### config.mk
export PLATFORM = asap7
export DESIGN_NAME = soml_encoder_tx
export DESIGN_NICKNAME = d
export VERILOG_FILES = /design/src/rtl/soml_encoder_tx.sv
export SDC_FILE = /design/constraint.sdc
export NUM_CORES = 1
export LEC_CHECK = 0
export BUFFER_PORTS_ARGS = -buffer_cell BUFx4_ASAP7_75t_R
export CAP_MARGIN = 15
export CORE_AREA = 1.2 1.2 11.2 11.4
export CORNER = TC
export DETAILED_ROUTE_END_ITERATION = 10
export DIE_AREA = 0 0 12.4 12.6
export PLACE_DENSITY = 0.67
export SYNTH_ARGS = -nofsm -noshare
export SYNTH_HDL_FRONTEND = slang
export SYNTH_SLANG_ARGS = --single-unit
### constraint.sdc
# times in ps, capacitances in fF
create_clock -name clk -period 960 [get_ports clk]
set_input_delay 240 -clock clk [delete_from_list [all_inputs] [get_ports clk]]
set_output_delay 240 -clock clk [all_outputs]
set_load 0.5 [all_outputs]
### src/rtl/soml_encoder_tx.sv
// Space-time-block (SOML) transmit encoder: maps a 12-bit frame word to two PAM
// symbols and streams the four entries of the rotated/permuted codeword.
module soml_encoder_tx #(
   parameter int N = 32,
   parameter int Q = 22
) (
   input  logic         clk,
   input  logic         rst,
   input  logic         bits_in_valid,
   input  logic [11:0]  bits_in,
   output logic         bits_in_ready,
   output logic         tx_valid,
   input  logic         tx_ready,
   output logic [N-1:0] tx_r,
   output logic [N-1:0] tx_i,
   output logic         tx_slot,
   output logic         tx_ant,
   output logic         tx_last,
   output logic [4:0]   S_index,
   output logic [7:0]   frames_sent
);

   // state | meaning
   // IDLE  | ready for a frame word
   // MAP   | word registered; PAM levels and beat 0 being prepared
   // SEND  | streaming beats 0..3 under tx_valid/tx_ready
   typedef enum logic [1:0] {IDLE, MAP, SEND} state_t;

   state_t       state_q, state_d;
   logic [11:0]  word_q, word_d;
   logic [N-1:0] s1r_q, s1r_d, s1i_q, s1i_d, s2r_q, s2r_d, s2i_q, s2i_d;
   logic [1:0]   beat_q, beat_d;
   logic         tx_valid_q, tx_valid_d, tx_last_q, tx_last_d;
   logic         tx_slot_q, tx_slot_d, tx_ant_q, tx_ant_d;
   logic [N-1:0] tx_r_q, tx_r_d, tx_i_q, tx_i_d;
   logic [4:0]   s_index_q, s_index_d;
   logic [7:0]   frames_q, frames_d;

   logic [N-1:0] map_s1r, map_s1i, map_s2r, map_s2i;
   logic [1:0]   beat_nx;

   function automatic logic [N-1:0] pam(input logic [1:0] m);
      logic [N-1:0] one, three, lvl;
      one   = {{(N-1){1'b0}}, 1'b1} << Q;
      three = one + (one << 1);
      case (m)
         2'b00:   lvl = -three;
         2'b01:   lvl = -one;
         2'b10:   lvl = one;
         default: lvl = three;
      endcase
      return lvl;
   endfunction

   // Y[t][a] = j^k * X[t^q1][a^q0]; result packed as {real, imag}
   function automatic logic [2*N-1:0] entry(input logic [3:0] q, input logic t, input logic a,
                                            input logic [N-1:0] s1r, input logic [N-1:0] s1i,
                                            input logic [N-1:0] s2r, input logic [N-1:0] s2i);
      logic [N-1:0] xr, xi, yr, yi;
      case ({t ^ q[1], a ^ q[0]})
         2'b00:   begin xr = s1r;  xi = s1i;  end
         2'b01:   begin xr = s2r;  xi = s2i;  end
         2'b10:   begin xr = -s2r; xi = s2i;  end
         default: begin xr = s1r;  xi = -s1i; end
      endcase
      case (q[3:2])
         2'd0:    begin yr = xr;  yi = xi;  end
         2'd1:    begin yr = -xi; yi = xr;  end
         2'd2:    begin yr = -xr; yi = -xi; end
         default: begin yr = xi;  yi = -xr; end
      endcase
      return {yr, yi};
   endfunction

   assign map_s1r = pam(word_q[7:6]);
   assign map_s1i = pam(word_q[5:4]);
   assign map_s2r = pam(word_q[3:2]);
   assign map_s2i = pam(word_q[1:0]);
   assign beat_nx = beat_q + 2'd1;

   always_comb begin
      state_d    = state_q;
      word_d     = word_q;
      s1r_d      = s1r_q;
      s1i_d      = s1i_q;
      s2r_d      = s2r_q;
      s2i_d      = s2i_q;
      beat_d     = beat_q;
      tx_valid_d = tx_valid_q;
      tx_last_d  = tx_last_q;
      tx_slot_d  = tx_slot_q;
      tx_ant_d   = tx_ant_q;
      tx_r_d     = tx_r_q;
      tx_i_d     = tx_i_q;
      s_index_d  = s_index_q;
      frames_d   = frames_q;
      case (state_q)
         IDLE: begin
            if (bits_in_valid) begin
               word_d    = bits_in;
               s_index_d = {1'b0, bits_in[11:8]};
               state_d   = MAP;
            end
         end
         MAP: begin
            s1r_d      = map_s1r;
            s1i_d      = map_s1i;
            s2r_d      = map_s2r;
            s2i_d      = map_s2i;
            {tx_r_d, tx_i_d} = entry(word_q[11:8], 1'b0, 1'b0, map_s1r, map_s1i, map_s2r, map_s2i);
            beat_d     = 2'd0;
            tx_slot_d  = 1'b0;
            tx_ant_d   = 1'b0;
            tx_last_d  = 1'b0;
            tx_valid_d = 1'b1;
            state_d    = SEND;
         end
         SEND: begin
            if (tx_ready) begin
               if (beat_q == 2'd3) begin
                  tx_valid_d = 1'b0;
                  tx_last_d  = 1'b0;
                  frames_d   = frames_q + 8'd1;
                  state_d    = IDLE;
               end else begin
                  beat_d    = beat_nx;
                  {tx_r_d, tx_i_d} = entry(word_q[11:8], beat_nx[1], beat_nx[0],
                                           s1r_q, s1i_q, s2r_q, s2i_q);
                  tx_slot_d = beat_nx[1];
                  tx_ant_d  = beat_nx[0];
                  tx_last_d = (beat_nx == 2'd3);
               end
            end
         end
         default: state_d = IDLE;
      endcase
   end

   always_ff @(posedge clk) begin
      if (rst) begin
         state_q    <= IDLE;
         word_q     <= '0;
         s1r_q      <= '0;
         s1i_q      <= '0;
         s2r_q      <= '0;
         s2i_q      <= '0;
         beat_q     <= '0;
         tx_valid_q <= 1'b0;
         tx_last_q  <= 1'b0;
         tx_slot_q  <= 1'b0;
         tx_ant_q   <= 1'b0;
         tx_r_q     <= '0;
         tx_i_q     <= '0;
         s_index_q  <= '0;
         frames_q   <= '0;
      end else begin
         state_q    <= state_d;
         word_q     <= word_d;
         s1r_q      <= s1r_d;
         s1i_q      <= s1i_d;
         s2r_q      <= s2r_d;
         s2i_q      <= s2i_d;
         beat_q     <= beat_d;
         tx_valid_q <= tx_valid_d;
         tx_last_q  <= tx_last_d;
         tx_slot_q  <= tx_slot_d;
         tx_ant_q   <= tx_ant_d;
         tx_r_q     <= tx_r_d;
         tx_i_q     <= tx_i_d;
         s_index_q  <= s_index_d;
         frames_q   <= frames_d;
      end
   end

   assign bits_in_ready = (state_q == IDLE);
   assign tx_valid      = tx_valid_q;
   assign tx_last       = tx_last_q;
   assign tx_slot       = tx_slot_q;
   assign tx_ant        = tx_ant_q;
   assign tx_r          = tx_r_q;
   assign tx_i          = tx_i_q;
   assign S_index       = s_index_q;
   assign frames_sent   = frames_q;

endmodule

Yosys cells after proc, flatten, opt, wreduce, memory -nomap -nowiden
Index checks and enable logic that the tools add are counted.
- output and inout bits: 82
- word-level logic and storage cells: 111
- flip-flop bits (word level): 224
- input port bits: 16
- multiplexer cells: 45
- equal/unequal tests: 22
- add/sub/neg operators: 10
- reductions and logical operators: 17
- bitwise gates (word level): 2
- operators with widths (operator ; number):
    $pmux 32 s3 ; 8
    $mux 32 ; 12
    $pmux 32 s2 ; 6
    $neg 32->32 ; 8
    $eq 2x2->1 const B ; 10
    $eq 2x1->1 const B ; 8
    $logic_not 2->1 ; 8
    $reduce_and 3->1 ; 4
    $mux 2 ; 5
    $add 8x1->8 const B ; 1
    $mux 1 ; 8
    $ne 2x2->1 const B ; 4
    $pmux 1 s2 ; 4
    $pmux 2 s3 ; 1
    $pmux 2 s2 ; 1
    $reduce_and 2->1 ; 2
    $reduce_or 2->1 ; 2
    $add 2x1->2 const B ; 1
    $reduce_bool 2->1 ; 1
    $xor 1x1->1 ; 2

Longest topological paths before layout
Gate-level depths: netlist of the first run.
- depth in word-level cells: 13
- gate-level depth with buffers: 9
- mapped depth without buffers: 7

Worst setup path before layout of the first run
Ideal clock, no wire load.
- path type: input to register
- start point: input tx_ready
- end point: register frames_q[7] (netlist: frames_sent[7])
- stages on the path: 7
- setup time: 14.9 ps
- data arrival time: 455.5 ps
- required time: 945.1 ps
- setup slack: 489.7 ps
- cells stage by stage: INVx1 -> OR5x1 -> OR3x1 -> OR3x1 -> OR3x1 -> XNOR2x1 -> AND2x4
- cells in the longest elaborated chain, start to end: 1
- ends and longest elaborated chain (element ; RTL line ; RTL):
    start: declaration ; 13 ; input logic tx_ready,
    $reduce_and 3->1 (no line) ; -- ;
    end signal: assignment ; 171 ; frames_q <= frames_d;
    end: declaration ; 37 ; logic [7:0] frames_q, frames_d;
Every way passes these cells.
A chain may end at the register's enable or synchronous reset.

==> flow_summary.html, run 1 <==
<table>
<tr><th>Metric</th><th>Value</th></tr>
<tr><th colspan="2">Yosys</th></tr>
<tr><td>Netlist area before placement</td><td>44.00 sq um</td></tr>
<tr><td>Synth top area cells</td><td>DFFHQNx1 (28%), BUFx2 (13%), OA211x2 (8.0%)</td></tr>
<tr><td>YS warnings</td><td>1</td></tr>
<tr><td>Post-synthesis register bit count</td><td>42</td></tr>
<tr><td>Synthesized instance count</td><td>around 380</td></tr>
<tr><td>Top cells by count, synth</td><td>BUFx2 (76), DFFHQNx1 (42), INVx1 (38), OA211x2 (30), AND2x2 (23)</td></tr>
<tr><td>Dominant synthesized flop cell</td><td>DFFHQNx1</td></tr>
<tr><td>Top-count cell post-synth</td><td>BUFx2</td></tr>
<tr><td>Area fraction of the dominant cell type after synthesis</td><td>27.83%</td></tr>
<tr><td>Asr flop ratio synth</td><td>0%</td></tr>
<tr><td>Sequential fraction of the synthesis area</td><td>between 20 and 30%</td></tr>
<tr><td>Synth cell types</td><td>36</td></tr>
<tr><td>Avg Synthesized Cell Area</td><td>0.1146 sq um</td></tr>
<tr><td>Cell accounting for the most synthesized area</td><td>DFFHQNx1</td></tr>
<tr><th colspan="2">STA</th></tr>
<tr><td>Final clock period utilization by the worst path</td><td>between 50% and 60%</td></tr>
<tr><td>Clock tree skew after final layout</td><td>5.174 ps</td></tr>
<tr><td>Final Hold Violating Endpoints</td><td>0</td></tr>
<tr><td>Unrepaired setup endpoints after global routing</td><td>false</td></tr>
<tr><td>Achievable clock frequency</td><td>1854 MHz</td></tr>
<tr><td>Worst slew margin relative to its limit</td><td>27.03%</td></tr>
<tr><td>Final Max Tran Viols</td><td>0</td></tr>
<tr><td>Tightest Pin Transition</td><td>233.5 ps</td></tr>
<tr><td>Final count of negative-setup-slack endpoints</td><td>0</td></tr>
<tr><td>Fin crit period</td><td>539.4 ps</td></tr>
<tr><td>Final setup TNS</td><td>0 ps</td></tr>
<tr><th colspan="2">Die</th></tr>
<tr><td>Standard-cell rows</td><td>37</td></tr>
<tr><td>Floorplan die height</td><td>12.60 um</td></tr>
<tr><td>I/O pin cnt</td><td>98</td></tr>
<tr><td>Initial Util</td><td>44.33%</td></tr>
<tr><td>Core area</td><td>99.26 sq um</td></tr>
<tr><td>Die ar.</td><td>156.2 sq um</td></tr>
<tr><td>Die Wd</td><td>12.40 um</td></tr>
<tr><th colspan="2">CTS</th></tr>
<tr><td>Post-CTS setup-driven buffer insertion count</td><td>0</td></tr>
<tr><td>Worst-Skew Late Latency</td><td>55 ps</td></tr>
<tr><td>Clk sink count</td><td>42</td></tr>
<tr><td>Hold_buf cts</td><td>0</td></tr>
<tr><td>Maximum level of the CTS H-tree</td><td>2</td></tr>
<tr><td>Clock Root Buffer</td><td>BUFx2</td></tr>
<tr><td>TritonCTS clock tree</td><td>built</td></tr>
<tr><td>Clock transition at the register clock pins on the worst setup and hold paths after CTS</td><td>40 ps</td></tr>
<tr><td>Number of gates given a new drive strength after cts</td><td>0</td></tr>
<tr><td>Number of buffers inserted during clock tree synthesis</td><td>5</td></tr>
<tr><td>Number of buffers on the longest clock path</td><td>2</td></tr>
<tr><th colspan="2">Setup path</th></tr>
<tr><td>CP max FO</td><td>16</td></tr>
<tr><td>CP Data Arrival Time</td><td>about 300 ps</td></tr>
<tr><td>Worst Reg2Reg Path Length in Cells</td><td>7</td></tr>
<tr><td>Startpoint type of the worst setup path</td><td>flip-flop</td></tr>
<tr><td>Worst setup path category</td><td>flip-flop to output pin</td></tr>
<tr><td>Endpoint required time on the critical path</td><td>720 ps</td></tr>
<tr><td>Reg2Reg Launch Point</td><td>word_q[8]</td></tr>
<tr><td>Worst R2R Setup Slack</td><td>590 ps</td></tr>
<tr><td>Reg2reg end</td><td>tx_r[23]</td></tr>
<tr><td>Crit end category</td><td>output pin</td></tr>
<tr><th colspan="2">Power and ir drop</th></tr>
<tr><td>Pwr per Cell Area</td><td>2896 nW/um^2</td></tr>
<tr><td>Peak VDD IR</td><td>approximately 870 uV</td></tr>
<tr><td>Leakage power figure</td><td>0.04250 uW</td></tr>
<tr><td>Total power</td><td>139.3 uW</td></tr>
<tr><th colspan="2">Drt</th></tr>
<tr><td>Initial DRC count</td><td>68</td></tr>
<tr><td>Count of unresolved DRC violations after routing</td><td>0</td></tr>
<tr><td>Length of the first detailed-routing pass in iterations</td><td>4</td></tr>
<tr><td>Total number of vias</td><td>3129</td></tr>
<tr><td>Number of antenna-violating nets in the routed design</td><td>0</td></tr>
<tr><td>Drt total wl</td><td>884 um</td></tr>
<tr><td>Detailed-route wire length per cell</td><td>1.830 um</td></tr>
<tr><td>Vias per cell</td><td>6.478</td></tr>
<tr><th colspan="2">Placement</th></tr>
<tr><td>DP Wirelength</td><td>697.3 um</td></tr>
<tr><td>Count of input and output buffers</td><td>52</td></tr>
<tr><td>Placed cell count</td><td>475</td></tr>
<tr><td>GPL Wtd Cong</td><td>0.5985</td></tr>
<tr><th colspan="2">Hold path</th></tr>
<tr><td>End point of the most critical hold path</td><td>frames_sent[4]</td></tr>
<tr><td>Path category of the worst min-delay check</td><td>flip-flop to flip-flop</td></tr>
<tr><td>Number of instances on the worst hold path</td><td>2</td></tr>
<tr><td>HP Start</td><td>frames_sent[4]</td></tr>
<tr><th colspan="2">Finish</th></tr>
<tr><td>Number of nets in the layout</td><td>424</td></tr>
<tr><td>Layout cell share with drive strength beyond 1</td><td>between 30% and 40%</td></tr>
<tr><td>Fin cells</td><td>483</td></tr>
<tr><td>Area growth, synth to finish</td><td>9.345%</td></tr>
<tr><td>Fillcell total</td><td>roughly 540</td></tr>
<tr><td>Diodes inserted</td><td>0</td></tr>
<tr><td>Utilization of the core after routing</td><td>48.47%</td></tr>
<tr><th colspan="2">Run</th></tr>
<tr><td>Maximum capacitance violations</td><td>0</td></tr>
<tr><th colspan="2">Global route</th></tr>
<tr><td>GRT Residual Overflow</td><td>0</td></tr>
<tr><td>Vias in the first global route</td><td>2894</td></tr>
<tr><td>Pin count of the biggest net entering global routing</td><td>39</td></tr>
<tr><td>First-pass GRT wire length</td><td>~1400 um</td></tr>
<tr><td>Global-route usage over all layers</td><td>roughly 6.7%</td></tr>
<tr><th colspan="2">Status</th></tr>
<tr><td>Result of the run</td><td>complete, no violations</td></tr>
</table>
[routing by layer]
| layer | vias to the layer above | wire length (um) | share of wire (%) | track usage (%) |
|---|---|---|---|---|
| M7 | - | 0 | 0 | 0 |
| M6 | 0 | 0 | 0 | 0 |
| M5 | 0 | 36 | 4.1 | 2.210 |
| M4 | 48 | 101 | 11 | 2.761 |
| M3 | 187 | 417 | 47 | 13.26 |
| M2 | 1647 | 328 | 37 | 14.34 |
| M1 | 1247 | - | - | - |
[worst max-delay path: stages, from the launching register on]
cell and delay (ps):
DFFHQNx1 114, INVx1 76, BUFx4 52
[power breakdown]
part           switching [uW]  total, uW  internal (uW)
Clock                    17.0       24.8           7.78
Combinational            24.8       53.1           28.2
Sequential               4.81       61.5           56.7
[final cells by class]
cell class	instances	area [sq um]	area share, %
clock buffers	7	0.5103	1.061
flip-flops and latches	42	12.25	25.45
repair buffers	52	5.307	11.03
well taps	74	2.158	4.485
multi-input cells	222	24.07	50.03
inverters	40	1.779	3.697
clock inverters	1	0.07290	0.1515
tie cells	45	1.968	4.091
[worst max-delay path by stage]
stage | from | to | slack [ps]
floorplan | tx_ready | frames_sent[7] | 490
global placement | tx_ready | frames_sent[7] | 451
detailed placement | tx_ready | frames_sent[7] | 447
CTS | word_q[10] | S_index[2] | 418
global route | word_q[10] | S_index[2] | 408
finish | word_q[10] | S_index[2] | 421
[registers in the layout (all words and copies together) (netlist names)]
signal,cells
tx_i,4
tx_ant,1
word_q,11
s1r_q,2
tx_valid,1
tx_last,1
S_index,1
tx_r,3
s2i_q,3
s1i_q,2
frames_sent,8
state_q,2
beat_q,1
s2r_q,2
[metrics by stage]
stage / setup WS [ps] / instance area, sq um / hold slack, ps
after detailed placement: 447.3 / 47.53 / 69.76
after floorplan: 489.7 / 45.93 / 66.91
after global routing: 407.6 / 48.11 / 71.02
after CTS: 417.9 / 48.11 / 69.07
final: 420.6 / 48.11 / 68.97
after global placement: 451.1 / 47.53 / 68.92
[cells by family after synthesis]
group / share of synthesized area (%)
AOI/OAI and AO/OA: 24.19
other: 0.09940
buffers and inverters: 17.36
and+or+nand+nor: 23.99
xor gates and xnor gates: 5.931
adders and majority gates: 0.5964
DFF: 27.83
[placed cells by master (no fill, tap or decap), types with 3 or more instances in the layout]
cell / count
INVx1: 38
XNOR2x2: 11
OAI21x1: 3
DFFHQNx1: 42
OR3x1: 22
AO21x1: 22
AOI211x1: 3
NAND2x1: 21
OA21x2: 11
TIELOx1: 45
AND2x2: 23
NOR2x1: 8
AND3x1: 16
XNOR2x1: 3
OA211x2: 30
AOI21x1: 7
BUFx2: 7
AO221x1: 6
AO32x1: 3
BUFx4: 52
AND4x1: 8
OR2x2: 5
NOR3x1: 4
Note: power is estimated with default switching activity, not from simulation.
==> inputs of run 2 (changes only) <==
--- a/config.mk
+++ b/config.mk
@@ -5,13 +5,14 @@
 export SDC_FILE = /design/constraint.sdc
 export NUM_CORES = 1
 export LEC_CHECK = 0
+export ABC_AREA = 1
 export BUFFER_PORTS_ARGS = -buffer_cell BUFx4_ASAP7_75t_R
 export CAP_MARGIN = 15
 export CORE_AREA = 1.2 1.2 11.2 11.4
 export CORNER = TC
 export DETAILED_ROUTE_END_ITERATION = 10
 export DIE_AREA = 0 0 12.4 12.6
-export PLACE_DENSITY = 0.67
+export PLACE_DENSITY = 0.66
 export SYNTH_ARGS = -nofsm -noshare
 export SYNTH_HDL_FRONTEND = slang
 export SYNTH_SLANG_ARGS = --single-unit
==> constraint.sdc (replaced) <==
# times in ps, capacitances in fF
create_clock -name clk -period 510 [get_ports clk]
set_input_delay 127.5 -clock clk [delete_from_list [all_inputs] [get_ports clk]]
set_output_delay 127.5 -clock clk [all_outputs]
set_load 0.5 [all_outputs]
==> run 2 against run 1 <==
Cell count rose by 2.5%. Global-route usage is 0.75 points lower. Area after synthesis decreased by 0.96%. Register-to-register slack got worse by 470 ps. Synthesized cell count grew 2.1%. Non-clock buffer count stayed put. First-iteration DRC count increased by 12%. Via count decreased by 7.8%. Worst hold slack worse by 16 ps. Critical path type is now flip-flop to flip-flop.
==> flow_summary.html, run 2 <==
<table>
<tr><th>Metric</th><th>Value</th></tr>
<tr><th colspan="2">Status</th></tr>
<tr><td>Result of the run</td><td>complete, no violations</td></tr>
<tr><th colspan="2">Placement</th></tr>
<tr><td>Count of input and output buffers</td><td>52</td></tr>
<tr><td>DP Wirelength</td><td>643.7 um</td></tr>
<tr><td>GPL Wtd Cong</td><td>around 0.54</td></tr>
<tr><td>Setup slack after placement</td><td>120.1 ps</td></tr>
<tr><td>Post-place instance area</td><td>47.27 sq um</td></tr>
<tr><th colspan="2">Drt</th></tr>
<tr><td>Number of antenna-violating nets in the routed design</td><td>0</td></tr>
<tr><td>Vias per cell</td><td>roughly 5.8</td></tr>
<tr><td>Total number of vias</td><td>~2900</td></tr>
<tr><td>Length of the first detailed-routing pass in iterations</td><td>2</td></tr>
<tr><td>Detailed-route wire length per cell</td><td>1.547 um</td></tr>
<tr><td>Drt total wl</td><td>766 um</td></tr>
<tr><td>Count of unresolved DRC violations after routing</td><td>0</td></tr>
<tr><td>Initial DRC count</td><td>76</td></tr>
<tr><th colspan="2">Global route</th></tr>
<tr><td>Vias in the first global route</td><td>2748</td></tr>
<tr><td>Global-route usage over all layers</td><td>5.919%</td></tr>
<tr><td>Pin count of the biggest net entering global routing</td><td>30</td></tr>
<tr><td>GRT Residual Overflow</td><td>0</td></tr>
<tr><td>First-pass GRT wire length</td><td>1240 um</td></tr>
<tr><th colspan="2">Finish</th></tr>
<tr><td>Number of nets in the layout</td><td>436</td></tr>
<tr><td>Layout cell share with drive strength beyond 1</td><td>roughly 36%</td></tr>
<tr><td>Sequential cell area</td><td>about 12 sq um</td></tr>
<tr><td>Diodes inserted</td><td>0</td></tr>
<tr><td>Area growth, synth to finish</td><td>11.04%</td></tr>
<tr><td>Fillcell total</td><td>562</td></tr>
<tr><td>Utilization of the core after routing</td><td>48.75%</td></tr>
<tr><td>Max reg flops</td><td>11</td></tr>
<tr><td>Final Instance Area</td><td>roughly 48 sq um</td></tr>
<tr><td>Most used cells in the layout excluding fill and tap cells</td><td>OA21x2 (53), BUFx4 (52), INVx1 (49)</td></tr>
<tr><td>Area occupied by multi-input gates</td><td>23.04 sq um</td></tr>
<tr><td>Register containing the most flip-flops in the final layout</td><td>word_q</td></tr>
<tr><td>Most common cell after layout, fill and taps aside</td><td>OA21x2</td></tr>
<tr><th colspan="2">STA</th></tr>
<tr><td>Final Hold Violating Endpoints</td><td>0</td></tr>
<tr><td>Final count of negative-setup-slack endpoints</td><td>0</td></tr>
<tr><td>Worst slew margin relative to its limit</td><td>38.40%</td></tr>
<tr><td>Unrepaired setup endpoints after global routing</td><td>false</td></tr>
<tr><td>Tightest Pin Transition</td><td>between 150 and 200 ps</td></tr>
<tr><td>Final setup TNS</td><td>0 ps</td></tr>
<tr><td>Final Max Tran Viols</td><td>0</td></tr>
<tr><td>Worst setup slack after layout</td><td>118.6 ps</td></tr>
<tr><td>Achievable clock frequency</td><td>2555 MHz</td></tr>
<tr><td>Fin crit period</td><td>391.4 ps</td></tr>
<tr><td>Final clock period utilization by the worst path</td><td>76.75%</td></tr>
<tr><td>Clock tree skew after final layout</td><td>between 6 and 7 ps</td></tr>
<tr><th colspan="2">Power and ir drop</th></tr>
<tr><td>Share of total power consumed by net switching</td><td>31.74%</td></tr>
<tr><td>Seq pwr share</td><td>39.5%</td></tr>
<tr><td>Share of total power in combinational logic</td><td>34.9%</td></tr>
<tr><td>Peak VDD IR</td><td>between 2000 and 2500 uV</td></tr>
<tr><td>Leakage power figure</td><td>0.04377 uW</td></tr>
<tr><td>Pwr per Cell Area</td><td>5946 nW/um^2</td></tr>
<tr><td>Int Pwr</td><td>196.3 uW</td></tr>
<tr><td>Portion of total power attributed to the clock network</td><td>25.6%</td></tr>
<tr><td>Reported net switching power</td><td>91.33 uW</td></tr>
<tr><th colspan="2">Die</th></tr>
<tr><td>Die Wd</td><td>12.40 um</td></tr>
<tr><td>Floorplan die height</td><td>around 13 um</td></tr>
<tr><td>Die ar.</td><td>156.2 sq um</td></tr>
<tr><td>Standard-cell rows</td><td>37</td></tr>
<tr><td>Core area</td><td>99.26 sq um</td></tr>
<tr><td>I/O pin cnt</td><td>98</td></tr>
<tr><td>Initial Util</td><td>43.90%</td></tr>
<tr><th colspan="2">Yosys</th></tr>
<tr><td>Netlist area before placement</td><td>43.58 sq um</td></tr>
<tr><td>Sequential fraction of the synthesis area</td><td>28.10%</td></tr>
<tr><td>Cell accounting for the most synthesized area</td><td>DFFHQNx1</td></tr>
<tr><td>Top cells by count, synth</td><td>BUFx2 (71), OA21x2 (53), INVx1 (49), DFFHQNx1 (42), NOR2x1 (24)</td></tr>
<tr><td>Avg Synthesized Cell Area</td><td>0.1112 sq um</td></tr>
<tr><td>Area fraction of the dominant cell type after synthesis</td><td>28.10%</td></tr>
<tr><td>Top-count cell post-synth</td><td>BUFx2</td></tr>
<tr><td>Synth top area cells</td><td>DFFHQNx1 (28%), OA21x2 (12%), BUFx2 (12%)</td></tr>
<tr><td>Synthesized instance count</td><td>between 300 and 400</td></tr>
<tr><td>Dominant synthesized flop cell</td><td>DFFHQNx1</td></tr>
<tr><td>Asr flop ratio synth</td><td>0%</td></tr>
<tr><td>Synth cell types</td><td>27</td></tr>
<tr><td>Post-synthesis register bit count</td><td>42</td></tr>
<tr><td>YS warnings</td><td>1</td></tr>
<tr><th colspan="2">CTS</th></tr>
<tr><td>Maximum level of the CTS H-tree</td><td>2</td></tr>
<tr><td>Number of gates given a new drive strength after cts</td><td>0</td></tr>
<tr><td>Worst-Skew Late Latency</td><td>55 ps</td></tr>
<tr><td>Clock Root Buffer</td><td>BUFx2</td></tr>
<tr><td>Number of buffers on the longest clock path</td><td>2</td></tr>
<tr><td>Clk sink count</td><td>42</td></tr>
<tr><td>Number of buffers inserted during clock tree synthesis</td><td>5</td></tr>
<tr><td>Clock transition at the register clock pins on the worst setup and hold paths after CTS</td><td>41 ps</td></tr>
<tr><td>Post-CTS setup-driven buffer insertion count</td><td>0</td></tr>
<tr><td>Hold_buf cts</td><td>0</td></tr>
<tr><td>TritonCTS clock tree</td><td>built</td></tr>
<tr><th colspan="2">Setup path</th></tr>
<tr><td>Largest stage delay on the critical path</td><td>~74 ps</td></tr>
<tr><td>Startpoint type of the worst setup path</td><td>flip-flop</td></tr>
<tr><td>Worst-path cell chain</td><td>INVx1 &gt; NOR2x1 &gt; INVx1 &gt; NOR2x1 &gt; AND2x4 &gt; NAND2x2 &gt; NOR2x2 &gt; AND3x1 &gt; NAND2x1 &gt; OR2x2 &gt; AOI21x1 &gt; OA21x2</td></tr>
<tr><td>CP Data Arrival Time</td><td>441 ps</td></tr>
<tr><td>Slowest cell on the critical path</td><td>DFFHQNx1</td></tr>
<tr><td>Worst setup path category</td><td>flip-flop to flip-flop</td></tr>
<tr><td>CP max FO</td><td>12</td></tr>
<tr><td>Crit end category</td><td>flip-flop</td></tr>
<tr><td>Endpoint required time on the critical path</td><td>559 ps</td></tr>
<tr><th colspan="2">Hold path</th></tr>
<tr><td>Path category of the worst min-delay check</td><td>flip-flop to flip-flop</td></tr>
<tr><th colspan="2">Run</th></tr>
<tr><td>Maximum capacitance violations</td><td>0</td></tr>
</table>
==> run 2: cell type report <==
type,instances,area share (%)
tie,45,4.067
timing repair buffer,52,10.97
clock buffer,8,2.320
inverter,56,5.273
sequential,42,25.31
tap,74,4.459
multi-input combinational,218,47.60
==> run 2: power groups by stage <==
stage	clock network, uW	logic, uW	registers (uW)
3_3_place_gp	0	100	118
5_1_grt	77.2	106	114
4_1_cts	74.9	101	114
3_5_place_dp	0	101	118
6_report	73.7	100	114
2_1_floorplan	0	93.4	115
==> run 2: metal layers <==
layer  wire, um  global-route usage (%)  vias to the layer above  part of all wire (%)
M1            -                       -                     1203                     -
M4           83                   2.967                       50                    11
M7            0                       0                        -                     0
M6            0                       0                        0                     0
M2          294                   12.73                     1486                    38
M5           38                   1.953                        0                   5.0
M3          349                   11.38                      145                    46
==> run 2: stage by stage <==
stage          hold WS [ps]  total power (uW)  instances
2_1_floorplan         53.25             208.6        436
6_report              53.01             287.7        495
3_5_place_dp          55.47             219.0        487
4_1_cts               53.56             289.6        495
3_3_place_gp          55.82             218.3        487
5_1_grt               56.66             297.6        495
==> run 2: worst max-delay path: cells and delay by family (launching register included) <==
kind	cells	cell delay (ps)
buffers and inverters	2	51
and+or+nand+nor	8	222
AOI/OAI and AO/OA	2	36
DFF	1	74
==> run 2: worst paths after layout <==
kind	from	depth (start not counted)	endpoint	slack [ps]
max	state_q[0]	12	frames_sent[7]	119
min	s1r_q[30]	1	s1r_q[30]	53
min reg2reg	s1r_q[30]	1	s1r_q[30]	53
max reg2reg	state_q[0]	12	frames_sent[7]	119
==> run 2: logic make-up (layout without fill, tap and decap cells) <==
kind of cell / after synthesis / count (layout) / share of synthesized area [%]
AND/OR/NAND/NOR: 81 / 81 / 18.33
other: 1 / 45 / 0.1004
XOR/XNOR: 11 / 11 / 4.048
AO/OA/AOI/OAI: 126 / 126 / 30.48
buffers and inverters: 131 / 116 / 18.94
flip-flops: 42 / 42 / 28.10
